$ cat src/rtl/param_deserializer.sv
// Serial-to-parallel converter: assembles DATA_WIDTH-bit words from a 1-bit stream
// and queues completed words in a BUF_DEPTH-entry buffer with flush and sticky overflow.
module param_deserializer #(
    parameter int DATA_WIDTH = 8,
    parameter int BUF_DEPTH  = 2,
    parameter bit MSB_FIRST  = 1'b1
) (
    input  logic                               clock_100KHZ,
    input  logic                               reset,
    input  logic                               data_in,
    input  logic                               write_in,
    input  logic                               flush_in,
    input  logic                               ack_in,
    output logic                               status_out,
    output logic [DATA_WIDTH-1:0]              data_out,
    output logic                               data_ready,
    output logic [$clog2(DATA_WIDTH+1)-1:0]    bit_count,
    output logic [$clog2(BUF_DEPTH+1)-1:0]     word_count,
    output logic                               overflow_out
);
    localparam int BCW = $clog2(DATA_WIDTH+1);
    localparam int WCW = $clog2(BUF_DEPTH+1);
    localparam int PW  = (BUF_DEPTH > 1) ? $clog2(BUF_DEPTH) : 1;

    logic [DATA_WIDTH-1:0] sr_q, sr_d, shifted;
    logic [BCW-1:0]        bc_q, bc_d;
    logic [WCW-1:0]        wc_q, wc_d;
    logic [PW-1:0]         wr_q, wr_d, rd_q, rd_d;
    logic                  ovf_q, ovf_d;
    logic [DATA_WIDTH-1:0] buf_q [BUF_DEPTH];
    logic                  accept, push, pop;

    function automatic logic [PW-1:0] ptr_inc(input logic [PW-1:0] p);
        return (p == PW'(BUF_DEPTH-1)) ? '0 : p + 1'b1;
    endfunction

    // RECEIVE/STALL is implied by word_count: STALL exactly when the buffer is full.
    assign status_out   = (wc_q < WCW'(BUF_DEPTH));
    assign data_ready   = (wc_q != '0);
    assign data_out     = data_ready ? buf_q[rd_q] : '0;
    assign bit_count    = bc_q;
    assign word_count   = wc_q;
    assign overflow_out = ovf_q;

    assign accept = write_in && status_out && !flush_in;
    assign push   = accept && (bc_q == BCW'(DATA_WIDTH-1));
    assign pop    = ack_in && data_ready;

    always_comb begin
        if (MSB_FIRST) shifted = {sr_q[DATA_WIDTH-2:0], data_in};
        else           shifted = {data_in, sr_q[DATA_WIDTH-1:1]};
    end

    always_comb begin
        sr_d  = sr_q;
        bc_d  = bc_q;
        wc_d  = wc_q;
        wr_d  = wr_q;
        rd_d  = rd_q;
        // A flushed write is discarded deliberately, so it never counts as overflow.
        ovf_d = ovf_q | (write_in && !status_out && !flush_in);
        if (flush_in) begin
            sr_d = '0;
            bc_d = '0;
        end else if (accept) begin
            sr_d = shifted;
            bc_d = push ? '0 : bc_q + 1'b1;
        end
        if (push) wr_d = ptr_inc(wr_q);
        if (pop)  rd_d = ptr_inc(rd_q);
        case ({push, pop})
            2'b10:   wc_d = wc_q + 1'b1;
            2'b01:   wc_d = wc_q - 1'b1;
            default: wc_d = wc_q;
        endcase
    end

    always_ff @(posedge clock_100KHZ) begin
        if (!reset) begin
            sr_q  <= '0;
            bc_q  <= '0;
            wc_q  <= '0;
            wr_q  <= '0;
            rd_q  <= '0;
            ovf_q <= 1'b0;
        end else begin
            sr_q  <= sr_d;
            bc_q  <= bc_d;
            wc_q  <= wc_d;
            wr_q  <= wr_d;
            rd_q  <= rd_d;
            ovf_q <= ovf_d;
        end
    end

    // Storage needs no reset: data_out is masked while word_count is zero.
    always_ff @(posedge clock_100KHZ) begin
        if (reset && push) buf_q[wr_q] <= shifted;
    end
endmodule
$ cat config.mk
export PLATFORM = ihp-sg13g2
export DESIGN_NAME = param_deserializer
export DESIGN_NICKNAME = d
export VERILOG_FILES = /design/src/rtl/param_deserializer.sv
export SDC_FILE = /design/constraint.sdc
export NUM_CORES = 1
export LEC_CHECK = 0
export BUFFER_PORTS_ARGS = -buffer_cell sg13g2_buf_2
export CAP_MARGIN = 30
export CORE_MARGIN = 24
export CORE_UTILIZATION = 52
export CTS_BUF_LIST = sg13g2_buf_2
export DETAILED_ROUTE_END_ITERATION = 10
export PLACE_DENSITY = 0.81
export SETUP_SLACK_MARGIN = 0.2
export SLEW_MARGIN = 5
export SYNTH_ARGS = -nofsm -noshare
export SYNTH_HDL_FRONTEND = slang
export SYNTH_SLANG_ARGS = --single-unit
$ cat constraint.sdc
create_clock -name clock_100KHZ -period 1.2 [get_ports clock_100KHZ]
set_input_delay 0.12 -clock clock_100KHZ [delete_from_list [all_inputs] [get_ports clock_100KHZ]]
set_output_delay 0.12 -clock clock_100KHZ [all_outputs]
set_load 0.01 [all_outputs]
Word-level counts from Yosys, hierarchy flattened
Memory sizes are Yosys's and may differ from the RTL's. A register that Yosys moved wholly into a read port is not among the register bits.
Index checks and enable logic that the tools add are counted.

cells by class
  add/subtract/negate cells = 5
  order comparisons = 1
  equal/unequal tests = 3
  muxes and demuxes = 9
  bitwise logic cells = 2
  reduce and logical (&&, ||, !) cells = 12

operators with widths
  kind                                                                    count
  8-bit two-way mux                                                       1
  1-bit logical AND                                                       7
  1-bit two-way mux                                                       6
  4-bit by 1-bit adder with 4-bit output (second input constant)          1
  4-bit by 3-bit equality test with 1-bit output (second input constant)  1
  4-bit two-way mux                                                       1
  2-bit one-hot mux with 2 select lines                                   1
  2-bit nonzero test                                                      2
  1-bit adder (second input constant)                                     2
  2-bit by 1-bit adder with 2-bit output (second input constant)          1
  2-bit by 1-bit equality test with 1-bit output (second input constant)  1
  2-bit equality test (second input constant)                             1
  1-bit zero test                                                         2
  2-bit less-than comparator (second input constant)                      1
  2-bit OR reduction                                                      1
  2-bit by 1-bit subtractor with 2-bit output (second input constant)     1
  1-bit NOT                                                               1
  1-bit bitwise OR                                                        1

storage, ports and cells
  bits in registers = 16
  memory bits (writable) = 16
  output and inout bits = 17
  logic and storage cells = 39
  memories kept = 1

memories
  memory  depth  width  read ports  clocked after Yosys merged registers in  wr ports  line  text
  buf_q   2      8      1           1                                        1         30    logic [DATA_WIDTH-1:0] buf_q [BUF_DEPTH];

Logic depth before layout (Yosys ltp)
Gate-level depths: netlist of the first run.

  word-level depth = 7
  gate-level depth with buffers = 5
  depth with buffers taken out = 4

Least setup slack after synthesis of the first run
OpenSTA, ideal clock, no wires.

  kind = reg-to-reg
  start point = register wc_q[1], in the netlist word_count[1]
  end point = memory buf_q[0][1]
  setup time = 122 ps
  arrival = 1,006 ps
  data required time = 1,078 ps
  slack = 72 ps
  stages on the path, launching flop included = 6
  buffers on the path = 1
  cells stage by stage = dfrbpq_1 nand2b_1 nor4_2 and3_1 buf_8 mux2_1

between the ends
  longest elaborated chain between the ends = 7

RTL lines
  what                                     line  text
  from (decl)                              27    logic [WCW-1:0] wc_q, wc_d;
  from (signal assigned)                   89    wc_q <= wc_d;
  2-bit less-than comparator               38    assign status_out = (wc_q < WCW'(BUF_DEPTH));
  1-bit logical AND (2 in a row)           45    assign accept = write_in && status_out && !flush_in;
  1-bit logical AND                        46    assign push = accept && (bc_q == BCW'(DATA_WIDTH-1));
  1-bit logical AND                        98    if (reset && push) buf_q[wr_q] <= shifted;
  1-bit two-way mux                        98
  1-bit two-way mux (not written as such)  98
  to (decl)                                30

No other way between the ends.

Worst setup path after layout of the first run
  start point = register wc_q[1], in the netlist word_count[1]
  end point = memory buf_q[0][2]

The elaborated chain is that of the path after synthesis.

==> results.toml, run 1 <==
[floorplanning]
tapCellCount = 0
rows = 18
io_pins = 23
die_w_um = 121
dieArea_um2 = 14500
start_util_pct = 55.6
core_area_um2 = 4930
die_h_um = 121

[cts]
postCtsHoldBufs = 0
cts_sinks = 33
clk_pin_slew_ns = 0.06
cts-htree-levels = 3
root_buffer = "buf_2"
tritoncts = "done"
cts.path.max_buffers = 2
numCtsBuffers = 9
clock_latency_ns = 0.24

[power]
power.leakage_uw = 0.112
ir_drop_mv = 3.78
cell_internal_pwr_uw = 1660
p_sw_share_pct = 14.6
clkPwrFrac_pct = 21.5
p_switching_uw = 284
finalPower_uw = 1940
power_frac_seq_pct = 76.3
pwr-share-comb_pct = 2.3
powerDensity_nw_per_um2 = 578

[timing]
fin_ws_ns = 0.151
totalNegativeSetupSlack_ns = 0
fin_crit_ns = 1.05
worst_pin_slew_ns = 0.193
slew_headroom_pct = 92.3
skew_ns = 0.0104
hold_viol = 0
rsz0062_at_grt = "yes"
fanout_violations = 0
fmax_ghz = 0.953
setup_violations = 0
fin_crit_sh_pct = 87.4
drv_slew = 0

[hold_path]
hp-start = "reset"
hold_end = "bit_count[3]"
whs_path_depth = 3
hold_path.class = "in2reg"

[setup_path]
cp-end-kind = "flop"
reg2reg_from = "word_count[1]"
r2r_cells = 4
required_ns = 1.31
worstPathMaxFanout = 8
r2r_end = "buf_q[0][2]"
ff2ff_setup_slack_ns = 0.15
cp-startpoint = "word_count[1]"
startpoint_type = "flop"
worstPathArrival_ns = 1.16
crit_type = "reg2reg"

[job]
maxCapViolations = 0

[routing]
drt-vias-per-instance = 4.85
drcViolationCount = 0
totalWireLength_um = 4300
wl_per_cell_um = 19.6
metal4_length_um = 51
vias = 1062
drt-pass1-iter-count = 4
wl_metal2_um = 2420
drt_iter0_drc = 43
final_antenna_net_count = 0
wl_metal3_um = 1830

[logic_synthesis]
avgSynthCellArea_um2 = 19.4
yosys.area.top_type = "dfrbpq_1"
yosysWarnings = 1
synthCells = 141
ys_top_cells_by_area = "dfrbpq_1 (59%), mux2_1 (11%), a21oi_1 (6.3%), nand2_1 (6.1%), nand2b_1 (3.6%)"
synth_area_um2 = 2740
synth_top_area_share_pct = 59.0
synth.ff_latch_count = 33
synth.yosys.seq_area_share_pct = 59.0
yosys.cell_types.count = 21
synthFlopType = "dfrbpq_1"

[final_layout]
nets = 220
drive_gt1_share_pct = 19.2
diodes = 0
fill_cells = 242
syn_to_final_growth_pct = 22.8
final_cell_mix = "tiehi (33), buf_2 (32), dfrbpq_1 (29)"
final_common_cell = "tiehi"

[grt]
grt_max_degree = 9
grt.total_usage_pct = 4.56
grt_pass1_vias = 1143
overflow = 0
antenna_found_initial = 0
grt_pass1_wl_um = 6900

[placed_design]
gp_congestion = 0.483
dp_slack_ns = 0.0409
hpwlAfterDp_um = 3330
portBuffers = 22

[status]
status = "finished, final reports clean"
-- flip-flops by register name (all words and copies together) (netlist names), named ones only --
name	flops
buf_q	16
wr_q	1
sr_q	7
overflow_out	1
bit_count	4
word_count	2
rd_q	1
-- routing by layer --
| metal | share of wire [%] | up-vias | track usage [%] |
|---|---|---|---|
| Metal3 | 43 | 10 | 6.92 |
| Metal5 | 0 | - | 0 |
| Metal1 | - | 604 | - |
| Metal4 | 1.2 | 0 | 0 |
| Metal2 | 56 | 448 | 11.9 |
-- repair_timing --
item / CTS / global route
pin swaps: 2 / 3
setup endpoints to repair: 24 / 26
setup buffers: 2 / 3
resized for setup: 5 / 6
-- power groups by stage --
stage / Sequential [µW] / Combinational [µW] / Clock, µW
final: 1480 / 44.0 / 418
after floorplan: 1510 / 27.6 / 0
after CTS: 1480 / 41.6 / 431
after global placement: 1510 / 39.8 / 0
after detailed placement: 1510 / 41.1 / 0
after global routing: 1480 / 50.2 / 483
-- logic make-up (layout without fill, tap and decap cells) --
group / count (synthesis) / after routing / share of synthesized area [%]
simple gates: 55 / 55 / 17.2
flops: 33 / 33 / 59.0
compound gates: 20 / 20 / 6.62
mux: 16 / 16 / 10.6
buf+inv: 10 / 56 / 3.18
xor+xnor: 6 / 6 / 3.18
other cells: 1 / 33 / 0.265
-- layout make-up --
type                            instances  area (µm²)  area share [%]
Inverter                                5        27.2           0.809
Multi-Input combinational cell         97        1030            30.6
Tie cell                               33         240            7.12
Clock buffer                            9        81.6            2.43
Timing Repair Buffer                   35         327            9.70
Clock inverter                          7        38.1            1.13
Sequential cell                        33        1620            48.2
-- cell usage after synthesis, drive strengths merged (4+ instances only) --
cell and instances:
dfrbpq 33, buf 5, and2 4, nor2 7, nand2b 12, nand2 23
a21oi 19, xnor2 6, mux2 16, inv 5, nor2b 4
-- how the worst max path moves through the flow --
stage | endpoint | slack, ns
5_1_grt | buf_q[0][0] | 0.1
3_5_place_dp | buf_q[0][4] | 0.04
6_report | buf_q[0][2] | 0.15
3_3_place_gp | buf_q[0][2] | 0.08
4_1_cts | buf_q[0][2] | 0.13
2_1_floorplan | buf_q[0][1] | 0.14
-- stage by stage --
step           utilization [%]  instance area [µm²]  hold WS, ns  cells
6_report                  68.2                 3370       0.0685    219
5_1_grt                   68.2                 3370       0.0367    219
4_1_cts                   67.4                 3320       0.0525    216
3_5_place_dp              64.3                 3170        0.280    198
3_3_place_gp              64.3                 3170        0.278    198
2_1_floorplan                -                 2970        0.226    173
-- critical path, stage by stage (launching register included) --
cell	delay, ns
dfrbpq_2	0.21
nand2b_1	0.12
nor4_2	0.14
and3_2	0.27
mux2_1	0.19
Note: power is estimated with default switching activity, not from simulation.
==> inputs of run 2 (changes only) <==
--- a/config.mk
+++ b/config.mk
@@ -8,11 +8,10 @@
 export BUFFER_PORTS_ARGS = -buffer_cell sg13g2_buf_2
 export CAP_MARGIN = 30
 export CORE_MARGIN = 24
-export CORE_UTILIZATION = 52
+export CORE_UTILIZATION = 60
 export CTS_BUF_LIST = sg13g2_buf_2
 export DETAILED_ROUTE_END_ITERATION = 10
-export PLACE_DENSITY = 0.81
-export SETUP_SLACK_MARGIN = 0.2
+export PLACE_DENSITY = 0.88
 export SLEW_MARGIN = 5
 export SYNTH_ARGS = -nofsm -noshare
 export SYNTH_HDL_FRONTEND = slang
==> constraint.sdc (replaced) <==
create_clock -name clock_100KHZ -period 1.3 [get_ports clock_100KHZ]
set_input_delay 0.13 -clock clock_100KHZ [delete_from_list [all_inputs] [get_ports clock_100KHZ]]
set_output_delay 0.13 -clock clock_100KHZ [all_outputs]
set_load 0.01 [all_outputs]
==> results.toml, run 2 (synthesized netlist as in run 1, its figures left out) <==
[cts]
tritoncts = "done"
cts_sinks = 33
post_cts_resized = 0
cts_setup_buffers = 0
clock_latency_ns = 0.22
numCtsBuffers = 9
postCtsHoldBufs = 0
clk_pin_slew_ns = 0.06
cts.path.max_buffers = 2
root_buffer = "buf_2"
cts-htree-levels = 3

[floorplanning]
core_area_um2 = 4320
rows = 17
die_h_um = 116
dieArea_um2 = 13400
tapCellCount = 0
die_w_um = 116
start_util_pct = 63.4
io_pins = 23

[timing]
drv_slew = 0
skew_ns = 0.00604
setup_violations = 0
slew_headroom_pct = 86.3
fin_crit_ns = 1.18
fin_crit_sh_pct = 91.0
hold_viol = 0
rsz0062_at_grt = "no"
fanout_violations = 0
fmax_ghz = 0.846
hold_slack_ns = 0.0865
totalNegativeSetupSlack_ns = 0
worst_pin_slew_ns = 0.343

[final_layout]
final_cell_mix = "dfrbpq_1 (33), tiehi (33), buf_2 (31)"
diodes = 0
syn_to_final_growth_pct = 20.1
largest_reg_flops = 16
drive_gt1_share_pct = 15.4
nets = 215
top_register = "buf_q"

[status]
status = "finished, final reports clean"

[grt]
gr-max-usage-layer = "Metal2"
grt_util_metal3_pct = 7.10
grt_pass1_wl_um = 7420
antenna_found_initial = 0
grt.total_usage_pct = 5.03
grt_max_degree = 9
grt_pass1_vias = 1173
grt_util_metal4_pct = 0
use_metal2_pct = 13.8
overflow = 0

[hold_path]
hold_path.class = "in2reg"

[setup_path]
crit_type = "reg2reg"
ff2ff_setup_slack_ns = 0.12
worstPathMaxFanout = 8
worstPathArrival_ns = 1.29
startpoint_type = "flop"
cp-end-kind = "flop"
required_ns = 1.40

[power]
p_switching_uw = 260
p_sw_share_pct = 14.5
pwr-share-comb_pct = 2.3
power_frac_seq_pct = 76.4
ir_drop_mv = 2.46
powerDensity_nw_per_um2 = 544
clkPwrFrac_pct = 21.4
power.leakage_uw = 0.0737
cell_internal_pwr_uw = 1530

[routing]
vias = 1109
metal4_length_um = 95
totalWireLength_um = 4590
drcViolationCount = 0
wl_metal3_um = 1840
drt-pass1-iter-count = 4
drt_iter0_drc = 44
wl_metal2_um = 2650
final_antenna_net_count = 0
wl_per_cell_um = 21.4
drt-vias-per-instance = 5.18

[placed_design]
portBuffers = 22
hpwlAfterDp_um = 3690
gp_congestion = 0.469

[job]
maxCapViolations = 0
==> run 2: worst paths after layout <==
kind                   to  cells past startpoint         start
max           buf_q[0][5]                      4  bit_count[0]
min          bit_count[3]                      3         reset
max reg2reg   buf_q[0][5]                      4  bit_count[0]
min reg2reg  overflow_out                      2  overflow_out
==> run 2: critical path: stages (launching register included) <==
cell	delay, ns
dfrbpq_1	0.22
nand2b_1	0.12
nor4_2	0.18
and3_1	0.31
mux2_1	0.22
==> run 2: per-stage QoR <==
stage	worst slack [ns]	power, µW	instances	util [%]	area, µm²
floorplan	0.172	1420	173	-	2970
global placement	0.167	1430	198	73.4	3170
detailed placement	0.0952	1430	198	73.4	3170
CTS	0.104	1800	214	76.2	3290
global route	0.00960	1850	214	76.2	3290
finish	0.118	1790	214	76.2	3290
==> run 2: per-layer routing <==
layer | up-vias | share of wire (%)
Metal2 | 498 | 58
Metal4 | 0 | 2.1
Metal5 | - | 0
Metal1 | 595 | -
Metal3 | 16 | 40
==> run 2: final cells by class <==
cell class                 count  area [µm²]
clock buffer                   9        81.6
fill                         205        1030
tie                           33         240
multi-input combinational     97        1030
sequential                    33        1620
clock inverter                 7        38.1
timing repair buffer          30         258
inverter                       5        27.2
==> run 2: power groups by stage <==
stage | sequential (µW) | combinational, µW | clock (µW)
global placement | 1390 | 36.1 | 0
global route | 1360 | 46.2 | 437
finish | 1370 | 40.5 | 383
CTS | 1370 | 37.3 | 395
detailed placement | 1390 | 37.0 | 0
floorplan | 1390 | 25.5 | 0
==> inputs of run 3 (changes only) <==
--- a/config.mk
+++ b/config.mk
@@ -5,6 +5,7 @@
 export SDC_FILE = /design/constraint.sdc
 export NUM_CORES = 1
 export LEC_CHECK = 0
+export ABC_AREA = 1
 export BUFFER_PORTS_ARGS = -buffer_cell sg13g2_buf_2
 export CAP_MARGIN = 30
 export CORE_MARGIN = 24
==> results.toml, run 3 <==
[final_layout]
drive_gt1_share_pct = 16.5
final_cell_mix = "inv_1 (36), o21ai_1 (34), buf_2 (34)"
largest_reg_flops = 16
nets = 243
final_common_cell = "inv_1"
final_cells = 242
diodes = 0
top_register = "buf_q"
syn_to_final_growth_pct = 21.5

[timing]
fanout_violations = 0
hold_viol = 0
fmax_ghz = 0.871
slew_headroom_pct = 93.3
totalNegativeSetupSlack_ns = 0
fin_crit_sh_pct = 88.3
drv_slew = 0
setup_violations = 0
worst_pin_slew_ns = 0.168
skew_ns = 0.0125
fin_crit_ns = 1.15
rsz0062_at_grt = "no"

[cts]
cts_setup_buffers = 0
clk_pin_slew_ns = 0.07
cts.path.max_buffers = 2
tritoncts = "done"
clock_latency_ns = 0.24
cts-htree-levels = 3
numCtsBuffers = 9
root_buffer = "buf_2"
cts_sinks = 33

[floorplanning]
tapCellCount = 0
io_pins = 23
rows = 17
dieArea_um2 = 13200
die_h_um = 115
core_area_um2 = 4290
die_w_um = 115
start_util_pct = 62.9

[routing]
vias = 1245
drcViolationCount = 0
wl_per_cell_um = 19.5
totalWireLength_um = 4710
drt_iter0_drc = 106
final_antenna_net_count = 0
drt-pass1-iter-count = 4
drt-vias-per-instance = 5.14

[logic_synthesis]
yosys.cell_count.top_type = "o21ai_1"
synth_top_area_share_pct = 60.0
synthCells = 167
yosysWarnings = 1
synth_area_um2 = 2700
yosys.area.top_type = "dfrbpq_1"
ys_top_cells_by_area = "dfrbpq_1 (60%), o21ai_1 (11%), a21oi_1 (6.7%), nand2_1 (6.5%), inv_1 (5.9%)"
synth.ff_latch_count = 33
avgSynthCellArea_um2 = 16.1
yosys.cell_types.count = 18
synth.yosys.seq_area_share_pct = 60.0
synthFlopType = "dfrbpq_1"
synth_commonest_cells = "o21ai_1 (34), dfrbpq_1 (33), inv_1 (29)"

[grt]
grt_max_degree = 9
overflow = 0
grt_pass1_vias = 1309
antenna_found_initial = 0
grt_pass1_wl_um = 7830
grt.total_usage_pct = 5.57

[placed_design]
portBuffers = 22
gp_congestion = 0.461
dp_cells = 226
hpwlAfterDp_um = 3730

[setup_path]
worstPathArrival_ns = 1.25
required_ns = 1.40
crit_path_max_incr_delay_ns = 0.23
startpoint_type = "flop"
slowest_stage = "dfrbpq_1"
crit_type = "reg2reg"
cp-end-kind = "flop"
worstPathMaxFanout = 8
crit_chain = "nand2_1, nor3_1, nand2_2, inv_2, nand3_1, buf_2, o21ai_1"

[power]
power.leakage_uw = 0.0775
ir_drop_mv = 8.27
powerDensity_nw_per_um2 = 554

[status]
status = "finished, final reports clean"

[job]
maxCapViolations = 0

[hold_path]
hold_path.class = "in2reg"
-- run 3: timing repair --
| item | CTS | global route |
|---|---|---|
| resized for setup | 0 | 5 |
| hold buffers | 0 | 0 |
| setup endpoints to repair | 0 | 12 |
-- run 3: path summary, 6_finish.rpt --
path	start	slack [ns]	end	cells after the start
worst max-delay path	bit_count[0]	0.15	buf_q[0][7]	7
worst min register to register	buf_q[1][4]	0.30	buf_q[1][4]	2
worst min-delay path	reset	0.08	word_count[0]	3
worst max register to register	bit_count[0]	0.15	buf_q[0][7]	7
-- run 3: critical path: cells and delay by family (launching register included) --
kind	cells	cell delay, ns
AO/OA/AOI/OAI	1	0.10
buffers and inverters	2	0.22
flip-flops	1	0.23
AND/OR/NAND/NOR	4	0.47
-- run 3: final cells by class --
class	count	area (µm²)
multi-input cells	98	855
fillers	191	1010
inverters	30	165
clock inverters	7	38.1
clock buffers	9	81.6
repair buffers	32	278
flip-flops and latches	33	1620
tie cells	33	240
-- run 3: kinds of logic after synthesis --
family / synth area share [%]
other: 0.269
flip-flops: 60.0
AND/OR/NAND/NOR: 13.5
buffers and inverters: 8.08
AO/OA/AOI/OAI: 18.2
-- run 3: layer usage --
metal	GRT usage [%]	share of wire (%)	routed length, µm	vias up
Metal1	-	-	-	673
Metal3	7.71	39	1850	22
Metal2	15.6	59	2770	550
Metal5	0	0	0	-
Metal4	0	2.1	99	0
-- run 3: through the flow --
step           setup WS (ns)  utilization, %  power (µW)  instance area, µm²  hold slack [ns]
4_1_cts               0.0575            76.2        1820                3270           0.0816
6_report               0.152            76.4        1810                3280           0.0813
5_1_grt              0.00401            76.4        1860                3280           0.0705
2_1_floorplan          0.251               -        1430                2930            0.216
3_5_place_dp           0.185            73.4        1440                3150            0.283
3_3_place_gp           0.249            73.4        1440                3150            0.273
-- run 3: power by group --
part	switching [µW]	internal, µW
clock	244	152
sequential	2.76	1370
combinational	31.9	11.1
